===== src/rtl/regfile_wb_arbiter_pkg.sv =====
// regfile_wb_arbiter_pkg: shared constants and mask helper for the write-back arbiter
package regfile_wb_arbiter_pkg;
  localparam int   REG_COUNT = 16;
  localparam logic REQ_A     = 1'b0;
  localparam logic REQ_B     = 1'b1;
  function automatic logic [REG_COUNT-1:0] onehot16(input logic [3:0] addr);
    return 16'd1 << addr;
  endfunction
endpackage


===== src/rtl/wb_queue2.sv =====
// wb_queue2: 2-entry write-back FIFO; head sits in slot 0, exposes per-entry valid/addr
module wb_queue2 #(
  parameter int DW    = 32,
  parameter int AW    = 4,
  parameter int DEPTH = 2
) (
  input  logic                clk,
  input  logic                rst,
  input  logic                valid_i,
  input  logic [AW-1:0]       addr_i,
  input  logic [DW-1:0]       data_i,
  input  logic                pop_i,
  output logic                ready_o,
  output logic [AW-1:0]       head_addr_o,
  output logic [DW-1:0]       head_data_o,
  output logic [1:0]          ent_vld_o,
  output logic [1:0][AW-1:0]  ent_addr_o
);
  logic [1:0]          cnt_q, cnt_d;
  logic [1:0][AW-1:0]  addr_q, addr_d;
  logic [1:0][DW-1:0]  data_q, data_d;
  logic                push, pop, slot;
  assign ready_o     = cnt_q < 2'(DEPTH);
  assign push        = valid_i & ready_o;
  assign pop         = pop_i & (cnt_q != 2'd0);
  // a push lands behind whatever survives this edge's pop
  assign slot        = cnt_q[0] & ~pop;
  assign head_addr_o = addr_q[0];
  assign head_data_o = data_q[0];
  assign ent_vld_o   = {cnt_q == 2'd2, cnt_q != 2'd0};
  assign ent_addr_o  = addr_q;
  always_comb begin
    addr_d = addr_q;
    data_d = data_q;
    if (pop) begin
      addr_d[0] = addr_q[1];
      data_d[0] = data_q[1];
    end
    if (push) begin
      addr_d[slot] = addr_i;
      data_d[slot] = data_i;
    end
    cnt_d = cnt_q + 2'(push) - 2'(pop);
  end
  always_ff @(posedge clk) begin
    cnt_q  <= rst ? cnt_d : 2'd0;
    addr_q <= addr_d;
    data_q <= data_d;
  end
endmodule


===== src/rtl/regfile_wb_arbiter.sv =====
// regfile_wb_arbiter: round-robin share of the register-file write port between
// ALU (A) and load (B) write-back queues, with a pending-write mask for hazard stalls
module regfile_wb_arbiter
  import regfile_wb_arbiter_pkg::*;
#(
  parameter int DATA_WIDTH = 31,
  parameter int ADDR_WIDTH = 3,
  parameter int DEPTH      = 2
) (
  input  logic                  clk,
  input  logic                  rst,
  input  logic                  a_valid,
  output logic                  a_ready,
  input  logic [ADDR_WIDTH:0]   a_addr,
  input  logic [DATA_WIDTH:0]   a_data,
  input  logic                  b_valid,
  output logic                  b_ready,
  input  logic [ADDR_WIDTH:0]   b_addr,
  input  logic [DATA_WIDTH:0]   b_data,
  input  logic                  hold,
  output logic                  wr_enable,
  output logic [ADDR_WIDTH:0]   wr_addr,
  output logic [DATA_WIDTH:0]   wr_data,
  output logic [REG_COUNT-1:0]  pending_mask,
  output logic                  idle
);
  logic [ADDR_WIDTH:0]        a_head_addr, b_head_addr, wr_addr_q, wr_addr_d;
  logic [DATA_WIDTH:0]        a_head_data, b_head_data, wr_data_q, wr_data_d;
  logic [1:0]                 a_vld, b_vld;
  logic [1:0][ADDR_WIDTH:0]   a_ent, b_ent;
  logic                       a_el, b_el, grant_a, grant_b;
  logic                       last_q, last_d, wr_enable_q;
  wb_queue2 #(.DW(DATA_WIDTH+1), .AW(ADDR_WIDTH+1), .DEPTH(DEPTH)) u_qa (
    .clk(clk), .rst(rst), .valid_i(a_valid), .addr_i(a_addr), .data_i(a_data),
    .pop_i(grant_a), .ready_o(a_ready), .head_addr_o(a_head_addr),
    .head_data_o(a_head_data), .ent_vld_o(a_vld), .ent_addr_o(a_ent)
  );
  wb_queue2 #(.DW(DATA_WIDTH+1), .AW(ADDR_WIDTH+1), .DEPTH(DEPTH)) u_qb (
    .clk(clk), .rst(rst), .valid_i(b_valid), .addr_i(b_addr), .data_i(b_data),
    .pop_i(grant_b), .ready_o(b_ready), .head_addr_o(b_head_addr),
    .head_data_o(b_head_data), .ent_vld_o(b_vld), .ent_addr_o(b_ent)
  );
  assign a_el      = a_vld[0] & ~hold;
  assign b_el      = b_vld[0] & ~hold;
  assign grant_a   = a_el & (~b_el | (last_q == REQ_B));
  assign grant_b   = b_el & ~grant_a;
  assign last_d    = grant_a ? REQ_A : grant_b ? REQ_B : last_q;
  assign wr_addr_d = grant_a ? a_head_addr : grant_b ? b_head_addr : wr_addr_q;
  assign wr_data_d = grant_a ? a_head_data : grant_b ? b_head_data : wr_data_q;
  always_ff @(posedge clk) begin
    if (!rst) begin
      last_q      <= REQ_B;
      wr_enable_q <= 1'b0;
      wr_addr_q   <= '0;
      wr_data_q   <= '0;
    end else begin
      last_q      <= last_d;
      wr_enable_q <= grant_a | grant_b;
      wr_addr_q   <= wr_addr_d;
      wr_data_q   <= wr_data_d;
    end
  end
  assign wr_enable = wr_enable_q;
  assign wr_addr   = wr_addr_q;
  assign wr_data   = wr_data_q;
  assign idle      = ~a_vld[0] & ~b_vld[0] & ~wr_enable_q;
  always_comb begin
    pending_mask = wr_enable_q ? onehot16(wr_addr_q) : '0;
    for (int i = 0; i < 2; i++) begin
      pending_mask |= a_vld[i] ? onehot16(a_ent[i]) : '0;
      pending_mask |= b_vld[i] ? onehot16(b_ent[i]) : '0;
    end
  end
endmodule

===== config.mk =====
export PLATFORM = ihp-sg13g2
export DESIGN_NAME = regfile_wb_arbiter
export DESIGN_NICKNAME = d
export VERILOG_FILES = /design/src/rtl/regfile_wb_arbiter_pkg.sv /design/src/rtl/wb_queue2.sv /design/src/rtl/regfile_wb_arbiter.sv
export SDC_FILE = /design/constraint.sdc
export NUM_CORES = 1
export LEC_CHECK = 0
export ABC_CLOCK_PERIOD_IN_PS = 1600
export BUFFER_PORTS_ARGS = -buffer_cell sg13g2_buf_1
export CAP_MARGIN = 20
export CORE_UTILIZATION = 40
export DETAILED_ROUTE_END_ITERATION = 6
export SLEW_MARGIN = 5
export SYNTH_ARGS = -nofsm -noshare
export SYNTH_HDL_FRONTEND = slang
export SYNTH_SLANG_ARGS = --single-unit

===== constraint.sdc =====
create_clock -name clk -period 1.6 [get_ports clk]
set_input_delay 0.16 -clock clk [delete_from_list [all_inputs] [get_ports clk]]
set_output_delay 0.16 -clock clk [all_outputs]
set_load 0.05 [all_outputs]

-- Word-level counts from Yosys, hierarchy flattened
Cells that the tools add are included.
W data, S select, Z words.
- bits in registers: 186
- input port bits: 77
- output and inout bits: 56
- logic and storage cells: 93
- add/sub/neg operators: 4
- order comparisons: 6
- equal/unequal tests: 2
- shifts and indexed selects: 5
- mux-type cells: 31
- bitwise gates (word level): 26
- reductions and logical operators: 5
- operator list (cell ; number):
    $mux W32 ; 8
    $bwmux W64 ; 2
    $mux W16 ; 5
    $shl A1 B4 Y16 const A ; 5
    $demux W32 S1 ; 2
    $or A16 B16 Y16 ; 4
    $mux W4 ; 8
    $bwmux W8 ; 2
    $and A1 B1 Y1 ; 12
    $demux W4 S1 ; 2
    $not A1 Y1 ; 8
    $reduce_bool A2 Y1 ; 3
    $add A2 B1 Y2 ; 2
    $eq A2 B2 Y1 const B ; 2
    $lt A1 B2 Y1 const B ; 2
    $lt A2 B2 Y1 const B ; 2
    $sub A2 B1 Y2 ; 2
    $ge A1 B1 Y1 const B ; 2
    $logic_and A1 B1 Y1 ; 2
    $mux W1 ; 2
    $or A1 B1 Y1 ; 2

-- Depth between registers and ports, before layout
Gate-level depths: netlist of the first run.
- word-level depth: 16
- depth in mapped cells: 10
- mapped depth without buffers: 5

-- Hierarchy
From an unflattened synthesis of the first run, not the netlist that was laid out.
- cells, all modules: 847
- area, all modules: 16878.2 µm²
- by module, submodules not included (module ; instances ; cells each ; area each (µm²) ; sequential area each (µm²)):
    wb_queue2 (u_qb) ; 1 ; 247 ; 6455.6 ; 3625.2
    wb_queue2 (u_qa) ; 1 ; 287 ; 5969.9 ; 3625.2
    regfile_wb_arbiter ; 1 ; 313 ; 4452.7 ; 1861.6

-- Worst setup path before layout of the first run
OpenSTA, ideal clock, no wires.
- path kind: register to output
- from: register u_qb.cnt_q[1]
- to: output port pending_mask[14]
- arrival time: 1.136 ns
- slack: 0.304 ns
- cell stages (with the launch flop): 7
- buffers on the path: 2
- cell sequence: dfrbpq_1 buf_16 or2_1 buf_2 and3_1 a22oi_1 nand4_1
- cells in the longest elaborated chain, start to end: 5
- ends and longest elaborated chain (what ; line ; RTL):
    from (decl) ; wb_queue2.sv:19 ; logic [1:0] cnt_q, cnt_d;
    from (signal assigned) ; wb_queue2.sv:46 ; cnt_q <= rst ? cnt_d : 2'd0;
    $reduce_bool A2 Y1 ; wb_queue2.sv:30 ; assign ent_vld_o = {cnt_q == 2'd2, cnt_q != 2'd0};
    $mux W16 ; regfile_wb_arbiter.sv:71 ; pending_mask |= b_vld[i] ? onehot16(b_ent[i]) : '0;
    $or A16 B16 Y16 ; regfile_wb_arbiter.sv:71 ;
    $or A16 B16 Y16 ; regfile_wb_arbiter.sv:70 ; pending_mask |= a_vld[i] ? onehot16(a_ent[i]) : '0;
    $or A16 B16 Y16 * ; regfile_wb_arbiter.sv:71 ;
    to (decl) ; regfile_wb_arbiter.sv:24 ; output logic [REG_COUNT-1:0] pending_mask,
Every way passes the cells marked *; elsewhere a longest branch is shown, timed or not.

-- Final worst setup path of the first run
- from: register wr_addr_q[2] (netlist: wr_addr[2])
- to: output port pending_mask[4]
- cells in the longest elaborated chain, start to end: 6
- ends and longest elaborated chain (what ; line ; RTL):
    from (decl) ; regfile_wb_arbiter.sv:27 ; logic [ADDR_WIDTH:0] a_head_addr, b_head_addr, wr_addr_q, wr_addr_d;
    from (signal assigned) ; regfile_wb_arbiter.sv:59 ; wr_addr_q <= wr_addr_d;
    $shl A1 B4 Y16 ; regfile_wb_arbiter_pkg.sv:7 ; return 16'd1 << addr;
    $mux W16 ; regfile_wb_arbiter.sv:68 ; pending_mask = wr_enable_q ? onehot16(wr_addr_q) : '0;
    $or A16 B16 Y16 ; regfile_wb_arbiter.sv:70 ;
    $or A16 B16 Y16 ; regfile_wb_arbiter.sv:71 ;
    $or A16 B16 Y16 ; regfile_wb_arbiter.sv:70 ;
    $or A16 B16 Y16 ; regfile_wb_arbiter.sv:71 ;
Every way passes these cells.

==> flow_results.org, run 1 <==
** Floorplan
- Across the placement rows, the number of tap cells is 0.
- In this run the standard cell core region covers approximately 40,000 µm².
- Total I/O pin count :: ~130
- Total Die Area :: about 57,000 µm²
- The initial utilization of the core area, before any placement, comes to approximately two fifths.
- Die Wd :: 238 µm
- Die Height :: about 240 µm
- Row generation in the floorplan step produced 53 rows.

** Critical path
- In this run the critical register-to-register path is captured at u_qb.head_addr_o[2].
- For the worst setup path, the data arrival time is between 1000 and 1500 ps.
- The worst register-to-register path has a depth of 7.
- STA classifies the critical path startpoint as a flip-flop.
- R2R setup slack :: 130 ps
- The worst setup path is captured at an output pin.
- Data on the critical path is required at its endpoint by 1440 ps.
- Along the worst path, the maximum fanout reaches 4.
- Beginning of the worst register-to-register path :: u_qa.cnt_q[0]
- WS Path Type :: flip-flop to output pin

** Place
- Cell area after placement :: 18,300 µm²
- Once detailed placement completed, the half-perimeter wirelength came to around 27,000 µm.
- During placement, the flow inserted port buffers numbering approximately 130.
- Routability congestion estimate from global placement :: approximately 0.55

** Synth
- Cell variety after synth :: 29
- Primary FF master, synth :: dfrbpq_1
- Cell types with the highest counts after synthesis :: dfrbpq_1, mux2_1, a21oi_1, o21ai_1, a22oi_1
- The synthesized netlist occupies a cell area of between 15,000 and 20,000 µm².
- Sequential cell area fraction in the yosys report :: 55.3%
- Synthesis produced 803 cells.
- Most numerous cell in the Yosys netlist :: dfrbpq_1
- In this run the biggest area consumer among cell types represents between 50% and 60% of the synthesized area.
- dfrbpq_1 takes more of the synthesized area than any other cell.
- In this run the mean area of a mapped cell was just over 20 µm².
- Yosys attributes the largest share of cell area to dfrbpq_1, mux2_1, a22oi_1, a21oi_1, o21ai_1.
- For this run, the number of Yosys warnings is 1.
- After synthesis the netlist holds a flip-flop and latch count of roughly 190.

** Final layout
- ANT cells :: 0
- The finished cells cover 21,200 µm².
- In the final design database the tool counted 1,335 nets.
- Area delta synth->final :: 28.6%
- Fraction of final layout cells sized beyond drive strength 1 :: slightly above 9%

** Timing
- Setup-violating endpoint count in the final report :: 0
- Final period utilization :: around 96%
- Max Clk Rate :: around 0.65 GHz
- Relative slew slack :: 82.5%
- Between clock sinks in the finished design, the worst skew comes to between 4 and 5 ps.
- Slew of the pin with the lowest slew margin :: around 440 ps
- The total count of max-transition violations in the final report is 0.
- Fin crit period :: between 1500 and 2000 ps
- Max-fanout violation count :: 1
- Count of final hold-check violations :: 0

** CTS
- TritonCTS Buffers :: 49
- The tree built by TritonCTS fans out to around 190 sinks.
- TritonCTS clock tree :: done
- Number of buffers on the longest clock path :: 3
- Count of H-tree levels built during CTS :: 5
- After clock tree synthesis, the clock-pin slew on the worst setup and hold paths is ~30 ps.
- Clk root buf :: buf_8
- Clock network latency to the later pin of the worst-skew pair :: about 370 ps

** Global routing
- The initial antenna violation count was 0.
- Wire length of the first global-routing pass :: around 52,000 µm
- Vias in the first global route :: 7,409
- After global routing the overflow that remains totals 0.
- Pin count of the biggest net entering global routing :: 17
- Total routing usage reported by global routing :: roughly 8.0%

** Run status
- The final reports fail on max-fanout violations.
- Status :: finished, violations left

** Drt
- Number of vias in the routed layout :: ~7k
- Wirelength per Cell :: between 20 and 30 µm
- Starting DRT DRC Count :: 391
- Routed Wire Length :: about 34,000 µm
- TritonRoute pass-1 iters :: 4
- The count of nets left with antenna violations once routing finished came out at 0.
- Vias/cell :: about 5.6
- In the routed design, unresolved DRC markers number 0.

** Pwr
- Pwr Total :: 0.0144 W
- PwrDens :: around 680 nW/µm²
- Leakage :: ~1400 nW
- Across the VDD grid, the largest voltage drop is 8.89 mV.

** Worst hold path
- For hold timing, the worst endpoint is u_qa.data_q[57].
- Class of the tightest hold or removal check :: input pin to flip-flop
- Critical hold path startpoint :: a_data[25]
- The worst hold path passes through 2 cells.

** Flow run
- Max-Cap Viols :: 0
## kinds of logic after synthesis
group / after synthesis / share of synthesized area [%]
AO/OA/AOI/OAI: 224 / 13.2
flip-flops: 186 / 55.3
multiplexers: 144 / 15.9
AND/OR/NAND/NOR: 143 / 7.37
buffers and inverters: 105 / 8.22
other: 1 / 0.0441
## power breakdown
group          internal [W]  total [W]  switching, W
sequential          0.00756    0.00802      0.000457
clock               0.00298    0.00445       0.00147
combinational      0.000919    0.00190      0.000985
total                0.0115     0.0144       0.00291
## critical path, stage by stage (launching register included)
cell and delay [ps]:
dfrbpq_1 230, inv_1 90, nor3_1 310, a22oi_1 150, nand3_1 80, buf_2 150
## state kept, by name (all words and copies together), names as in the netlist
register / flops
u_qa.ent_addr_o: 4
u_qb.ent_addr_o: 4
u_qa.head_data_o: 32
wr_data: 32
u_qb.data_q: 32
u_qa.cnt_q: 2
u_qa.head_addr_o: 4
wr_addr: 4
last_q: 1
u_qb.head_addr_o: 4
u_qb.cnt_q: 2
u_qa.data_q: 32
u_qb.head_data_o: 32
wr_enable: 1
## layout by cell type (no fill, tap or decap), types with 7 or more instances in the layout
master	netlist	routed
a22oi_1	66	66
dlygate4sd3_1	0	66
nand2_1	54	53
o21ai_1	76	76
buf_16	11	16
buf_2	16	25
nand3_1	14	14
dfrbpq_1	186	184
buf_4	4	9
inv_1	45	50
mux2_1	144	144
nor2_1	20	15
nor2b_1	12	11
buf_1	17	174
tiehi	1	186
a21oi_1	78	78
buf_8	12	38
nor3_2	0	7
## worst max path at each step
stage / startpoint / to / slack, ps / cells past startpoint
final: wr_addr[2] / pending_mask[4] / 70 / 5
after global routing: u_qa.cnt_q[0] / u_qb.data_q[44] / -9 / 6
after CTS: u_qa.head_addr_o[1] / pending_mask[14] / 10 / 5
after detailed placement: u_qb.cnt_q[1] / u_qa.data_q[56] / 100 / 7
after global placement: u_qb.cnt_q[0] / u_qa.ent_addr_o[5] / 190 / 7
after floorplan: u_qb.cnt_q[1] / pending_mask[14] / 300 / 6
## final cells by class
cell class	count	area, µm²
fill	2245	19400
inverter	45	247
sequential	186	9120
timing repair buffer	279	2820
tie	186	1350
clock inverter	6	32.7
clock buffer	49	1500
multi-input combinational	511	6120
## per-layer routing
| metal | vias to the layer above | track usage (%) | routed length (µm) |
|---|---|---|---|
| Metal5 | - | 0 | 0 |
| Metal2 | 3183 | 20.6 | 19100 |
| Metal1 | 3742 | - | - |
| Metal4 | 0 | 0.0685 | 952 |
| Metal3 | 153 | 12.1 | 14200 |
## timing repair
| item | in CTS | in global routing |
|---|---|---|
| pin swaps | 0 | 6 |
| hold endpoints to repair | 96 | 0 |
| gates cloned | 0 | 0 |
| setup endpoints to repair | 15 | 50 |
| hold buffers | 66 | 0 |
| gates resized for setup | 23 | 21 |
| setup buffers | 0 | 4 |
## per-stage QoR
step           setup slack (ps)  utilization [%]  setup TNS (ps)  hold WS [ps]  std cells
5_1_grt                   -8.84             52.2           -23.7          2.29       1262
3_3_place_gp                192             45.2               0           281       1137
6_report                   68.7             52.2               0          14.5       1262
3_5_place_dp                100             45.2               0           289       1137
2_1_floorplan               304                -               0           269        988
4_1_cts                    14.2             51.9               0          1.26       1258
(Power assumes the default switching activity.)
==> inputs of run 2 (changes only) <==
- CAP_MARGIN: 20 -> 15
- CORE_MARGIN: default -> 24
- CTS_BUF_LIST: default -> sg13g2_buf_8
==> flow_results.org, run 2 (synthesis results as in run 1) <==
** Critical path
- In this run the worst path has a maximum fanout of 8.
- Data on the critical path arrives at its endpoint at approximately 1300 ps.
- Ordered list of cells on the worst path :: or2_1 -> and3_1 -> a22oi_1 -> nand3_1 -> buf_1
- The number of buffers and inverters on the critical path is 1.
- Dominant delay contributor by cell family on the critical path :: simple AND/OR/NAND/NOR gates
- On the critical path, the stage with the largest delay is an instance of dfrbpq_1.
- Category of the worst setup path launch point :: flip-flop
- The worst setup path is of the flip-flop to output pin kind.
- For the worst setup path, the data required time is ~1400 ps.
- Type of element capturing the critical path :: output pin
- Max stage delay on crit path :: 250 ps

** Floorplan
- For this configuration, the core starts out at a cell density of 40.6%.
- The core region is around 41,000 µm².
- Total I/O pin count :: about 130
- Row Count :: 53
- Die Height :: approximately 250 µm
- Tap cells :: 0
- Die Wd :: ~250 µm
- Total Die Area :: between 60,000 and 70,000 µm²

** Timing
- Dividing the final minimum period by the clock period gives between 90% and 100%.
- The total count of max-transition violations in the final report is 0.
- Unrepaired setup endpoints after global routing :: no
- The routed design could run at a clock period as short as approximately 1500 ps.
- Max Clk Rate :: around 0.67 GHz
- Relative slew slack :: 79.7%
- Least setup slack across all paths after layout :: 106 ps
- Count of final hold-check violations :: 0
- Setup violations remaining at the end of the flow were counted as 0.
- Slew of the pin with the lowest slew margin :: between 500 and 600 ps
- The number of max-fanout violations in the final report came to 1.
- Clock Skews :: between 5 and 6 ps
- Setup TNS :: 0 ps

** Global routing
- Entering global routing, the biggest net connects 17 pins.
- Total congestion overflow :: 0
- Vias in the first global route :: approximately 7.3k
- Antenna violations before repair :: 0
- Across every metal layer, demand over resource in global routing totals between 7 and 8%.
- Wire length of the first global-routing pass :: 50,900 µm

** Drt
- In this run, the number of DRC markers left after iteration 0 of detailed routing was 357.
- Dividing the detail-routed wire length by the instance count gives approximately 28 µm.
- Using the TritonRoute via totals, the vias-per-cell ratio works out to 5.61.
- Antenna Violating Nets Remaining :: 0
- For this block, the via count after detailed routing is 6,737.
- In the routed design, unresolved DRC markers number 0.
- The routed design has around 34,000 µm of wire.
- TritonRoute pass-1 iters :: 4

** Pwr
- Sequential share of power :: between 50% and 60%
- Net switching is 20.5% of the power.
- Total internal power :: ~0.011 W
- Summed over all nets, the switching power comes to 0.00274 W.
- For this design the static power due to leakage is approximately 1400 nW.
- Power spread over the standard cell area amounts to 680 nW/µm².
- The worst-case IR drop observed on VDD is 14.8 mV.
- Comb power frac :: around an eighth
- Part of the power in the clock network :: 26.8%

** Place
- Port Buf Inserts :: about 130
- Routability congestion estimate from global placement :: a little over 0.5
- Final HPWL DP :: 27,200 µm
- Placement Setup Slack :: about 180 ps

** Flow run
- Max-Cap Viols :: 0

** CTS
- Clock network latency to the later pin of the worst-skew pair :: slightly above 300 ps
- The number of setup buffers added after CTS is 0.
- The number of clock buffers added by TritonCTS is 49.
- TritonCTS built the clock tree.
- CTS saw ~190 sinks.
- Clock slew at reported path FFs :: roughly 30 ps
- The root buffer cell chosen for the clock tree is buf_8.
- Number of buffers on the longest clock path :: 3
- The H-tree was split into 5 levels.

** Final layout
- The multi-input combinational cells in the finished layout cover a total of between 6000 and 7000 µm².
- For this run, the post-layout net count is approximately 1.3k.
- In the layout the commonest cells are dfrbpq_1, tiehi, buf_1.
- ANT cells :: 0
- In the final layout, the share of cells above drive strength 1 is approximately 8.8%.
- The sequential cells in the finished layout cover a total of a little over 9000 µm².
- The layout has around 2.4k filler cells.
- Core occupancy in the finished layout :: around half
- Area delta synth->final :: 19.5%

** Run status
- The run finished, with violations left.
- The checks that failed: max-fanout violations.

** Worst hold path
- Class of the tightest hold or removal check :: input pin to flip-flop
## run 2: cell types whose count changed in the layout (fill, tap and decap cells not counted), moves of 4 or more
cell | before | now
nor3_2 | 7 | 2
buf_4 | 9 | 5
buf_2 | 25 | 33
buf_16 | 16 | 0
dlygate4sd3_1 | 66 | 0
nor3_1 | 4 | 9
buf_8 | 38 | 52
## run 2: layout make-up
cell class / instances / share of cell area [%]
sequential: 186 / 46.3
inverter: 45 / 1.24
multi-input combinational: 511 / 30.8
clock buffer: 49 / 5.87
tie: 186 / 6.86
timing repair buffer: 217 / 8.74
clock inverter: 6 / 0.166
## run 2: worst register-to-register path, stage by stage (launching register included)
cell	delay, ps
dfrbpq_1	250
nor2_2	80
o21ai_1	270
and2_2	210
nand3_1	90
buf_4	120
buf_1	150
mux2_1	160
## run 2: per-stage QoR
stage / hold WS [ps] / area [µm²] / total power (W) / instances
6_report: 51.9 / 19700 / 0.0134 / 1200
5_1_grt: 8.61 / 19700 / 0.0139 / 1200
4_1_cts: 23.3 / 19600 / 0.0135 / 1200
3_5_place_dp: 287 / 18400 / 0.00983 / 1145
3_3_place_gp: 285 / 18400 / 0.00977 / 1145
2_1_floorplan: 269 / 17800 / 0.00935 / 988
## run 2: final timing paths
path	from	endpoint	slack, ps	cells after the start
worst max-delay path	u_qb.cnt_q[0]	pending_mask[11]	110	5
worst min-delay path	b_data[31]	u_qb.data_q[63]	50	2
worst max register to register	u_qb.cnt_q[0]	u_qa.data_q[53]	150	7
worst min register to register	u_qb.head_data_o[24]	wr_data[24]	290	2
## run 2: timing repair
item	in CTS	in global routing
resized for setup	18	11
hold buffers	0	0
pin swaps	0	1
setup endpoints to repair	15	16
hold endpoints to repair	0	0
## run 2: power by group through the flow
stage / Sequential, W / Clock, W / Combinational, W
5_1_grt: 0.00811 / 0.00385 / 0.00195
3_3_place_gp: 0.00805 / 0 / 0.00173
2_1_floorplan: 0.00801 / 0 / 0.00134
3_5_place_dp: 0.00808 / 0 / 0.00175
4_1_cts: 0.00803 / 0.00364 / 0.00178
6_report: 0.00802 / 0.00358 / 0.00178
## run 2: per-layer routing
layer / GRT usage, % / up-vias / wire, µm / share of wire, %
Metal5: 0.0276 / - / 32 / 0.094
Metal2: 18.2 / 2999 / 18800 / 55
Metal4: 0.0692 / 2 / 728 / 2.1
Metal1: - / 3611 / - / -
Metal3: 11.0 / 125 / 14400 / 42
==> inputs of run 3 (changes only) <==
- CTS_BUF_LIST: sg13g2_buf_8 -> default
- SYNTH_HIERARCHICAL: default -> 1
==> flow_results.org, run 3 <==
** Run status
- The run finished, with violations left.
- Violated checks :: max-fanout violations

** Drt
- After detailed routing, the average wire length per cell comes to 27.6 µm.
- WL Metal2 :: 19,300 µm
- For this block, the routed nets add up to roughly 35,000 µm of wire.
- Summed over all nets, wire length on Metal4 after detailed routing comes to between 700 and 800 µm.
- Number of vias in the routed layout :: a little over 7k
- The first routing iteration left ~320 violations.
- Vias/cell :: 5.60
- TritonRoute pass-1 iters :: 4
- Antenna Violating Nets Remaining :: 0
- For this run, design rule violations remaining after detail routing come to 0.
- After detailed routing, the Metal3 layer carries approximately 15,000 µm of wire.

** CTS
- Number of buffers on the longest clock path :: 3
- Clock network latency to the later pin of the worst-skew pair :: between 300 and 400 ps
- The clock tree synthesis step divided the H-tree into 5 levels.
- Clock slew at reported path FFs :: 30 ps
- TritonCTS Buffers :: 49
- Clk root buf :: buf_8
- TritonCTS built the clock tree.
- Clock Sink Count :: approximately 190

** Synth
- Avg Inst Size Synth :: roughly 20 µm²
- Summed over all instances, the cell type with the most area after synthesis is dfrbpq_1.
- YS warnings :: 5
- Cell Area, Synth :: 16,900 µm²
- Among all flip-flop cells after synthesis, the most frequent one is dfrbpq_1.
- After synthesis, the most frequently instantiated cells are dfrbpq_1, mux2_1, nand2_1, a22oi_1, buf_1.
- By area the synthesized netlist is led by dfrbpq_1, mux2_1, a22oi_1, nand2_1, buf_1.
- The share of the Yosys chip area taken by registers is a little over half.
- The cell count after synthesis came out at around 850.
- Share of the synthesized area in the top cell type :: a little over half
- Flip-flop and latch count after synthesis :: around 190
- Cell variety after synth :: 31
- Most numerous cell in the Yosys netlist :: dfrbpq_1

** Floorplan
- The total area inside the core boundary comes to ~41,000 µm².
- Tap cells :: 0
- Die Wd :: between 200 and 300 µm
- Die Height :: about 250 µm
- Total I/O pin count :: about 130
- Effective utilization at floorplan :: 41.1%
- The floorplan step defined a die boundary enclosing approximately 64,000 µm².
- After floorplanning, the core was divided into 53 placement rows.

** Final layout
- Area delta synth->final :: 26.8%
- Fill cells :: 2,264
- The count of cells in the finished layout, fillers not included, comes to 1,261.
- Final net count :: ~1.3k
- Most common cell after layout, fill and taps aside :: tiehi
- Cells with a size suffix above 1 make up about 10% of the layout.
- 0 antenna diodes ended up in the layout.
- In the layout the commonest cells are tiehi, dfrbpq_1, buf_1.

** Global routing
- Wire length of the first global-routing pass :: around 52,000 µm
- The initial antenna violation count is 0.
- The via count of the first global-routing pass came to ~7.4k.
- Pin count of the biggest net entering global routing :: 17
- Across every metal layer, demand over resource in global routing totals just over 7%.
- The total overflow left after global routing is 0.

** Critical path
- In this run the worst path has a maximum fanout of 4.
- CP Data Arrival Time :: between 1000 and 1500 ps
- Req. time, crit path :: approximately 1400 ps
- The critical path is of the flip-flop to output pin type.
- Type of element capturing the critical path :: output pin
- Category of the worst setup path launch point :: flip-flop

** Timing
- Based on the critical path, the design can be clocked at up to ~0.66 GHz.
- Final period utilization :: 94.9%
- Unrepaired setup endpoints after global routing :: no
- At the pin with the least slew margin, the transition time is around 290 ps.
- The number of max-fanout violations in the final report was 1.
- Setup-violating endpoint count in the final report :: 0
- The count of final hold-check violations is 0.
- Relative slew slack :: 88.6%
- Setup total negative slack on the finished layout was measured at 0 ps.
- After layout, the worst setup slack is ~81 ps.
- The routed design could run at a clock period as short as approximately 1500 ps.
- The total count of max-transition violations in the final report was 0.
- Clock Skews :: about 6.6 ps

** Place
- Number of instances in the placed design :: about 1.1k
- Final HPWL DP :: roughly 27,000 µm
- The count of buffers added on input and output ports is ~130.
- The congestion estimate from routability-driven global placement came to about 0.54.
- Prior to clock tree synthesis, the placed netlist has a worst setup slack of approximately 95 ps.

** Worst hold path
- Class of the tightest hold or removal check :: input pin to flip-flop

** Pwr
- The worst-case IR drop observed on VDD is 19.9 mV.
- Summed over all cells, the static leakage comes to about 1400 nW.
- PwrDens :: 744 nW/µm²

** Flow run
- Max-Cap Viols :: 0
## run 3: power by group
group          switching [W]  total, W  internal (W)
clock                0.00146   0.00444       0.00298
combinational        0.00124   0.00259       0.00135
sequential          0.000708   0.00888       0.00818
total                0.00341    0.0159        0.0125
## run 3: layout make-up
| type | instances | area [µm²] | share of cell area (%) |
|---|---|---|---|
| Clock buffer | 49 | 1500 | 7.03 |
| Timing Repair Buffer | 291 | 3090 | 14.4 |
| Tie cell | 186 | 1350 | 6.31 |
| Inverter | 15 | 83.5 | 0.390 |
| Clock inverter | 6 | 32.7 | 0.153 |
| Sequential cell | 186 | 9120 | 42.6 |
| Multi-Input combinational cell | 528 | 6230 | 29.1 |
## run 3: worst paths after layout
check / start / endpoint / slack [ps] / cells after the start
max: u_qb/cnt_q[1] / pending_mask[0] / 80 / 8
min: b_data[3] / u_qb/data_q[35] / 20 / 2
max reg2reg: u_qa/cnt_q[1] / u_qb/head_addr_o[1] / 110 / 8
min reg2reg: wr_data[27] / wr_data[27] / 280 / 2
## run 3: cell families (layout without fill, tap and decap cells)
family | after synthesis | count (layout) | synth area share (%)
simple gates | 239 | 239 | 11.9
buf+inv | 130 | 361 | 9.35
flops | 186 | 186 | 54.0
compound gates | 139 | 139 | 8.40
mux | 150 | 150 | 16.2
other cells | 3 | 186 | 0.129
## run 3: through the flow
stage               hold slack, ps  instance area [µm²]  utilization [%]  power, W
finish                        21.5                21400             52.1    0.0159
CTS                           5.87                21300             51.8    0.0159
global placement               272                18500             45.0    0.0113
global route                  8.22                21400             52.1    0.0165
floorplan                      241                18200                -    0.0109
detailed placement             276                18500             45.0    0.0113
## run 3: critical path, cell delays in order (launching register included)
cell      delay, ps
dfrbpq_2        200
inv_1            70
nor2_2          120
inv_1            50
nor3_1          100
buf_2           130
a22oi_1          80
nand2_1          80
buf_2           160
## run 3: repair_timing
item | CTS | global route
hold endpoints to repair | 102 | 0
resized for setup | 22 | 28
setup endpoints to repair | 16 | 56
hold buffers | 69 | 0
setup buffers | 4 | 3
pin swaps | 5 | 12
## run 3: routing by layer
metal   track usage [%]  share of wire (%)
Metal5                0              0.055
Metal4                0                2.2
Metal3             10.8                 42
Metal2             18.3                 55
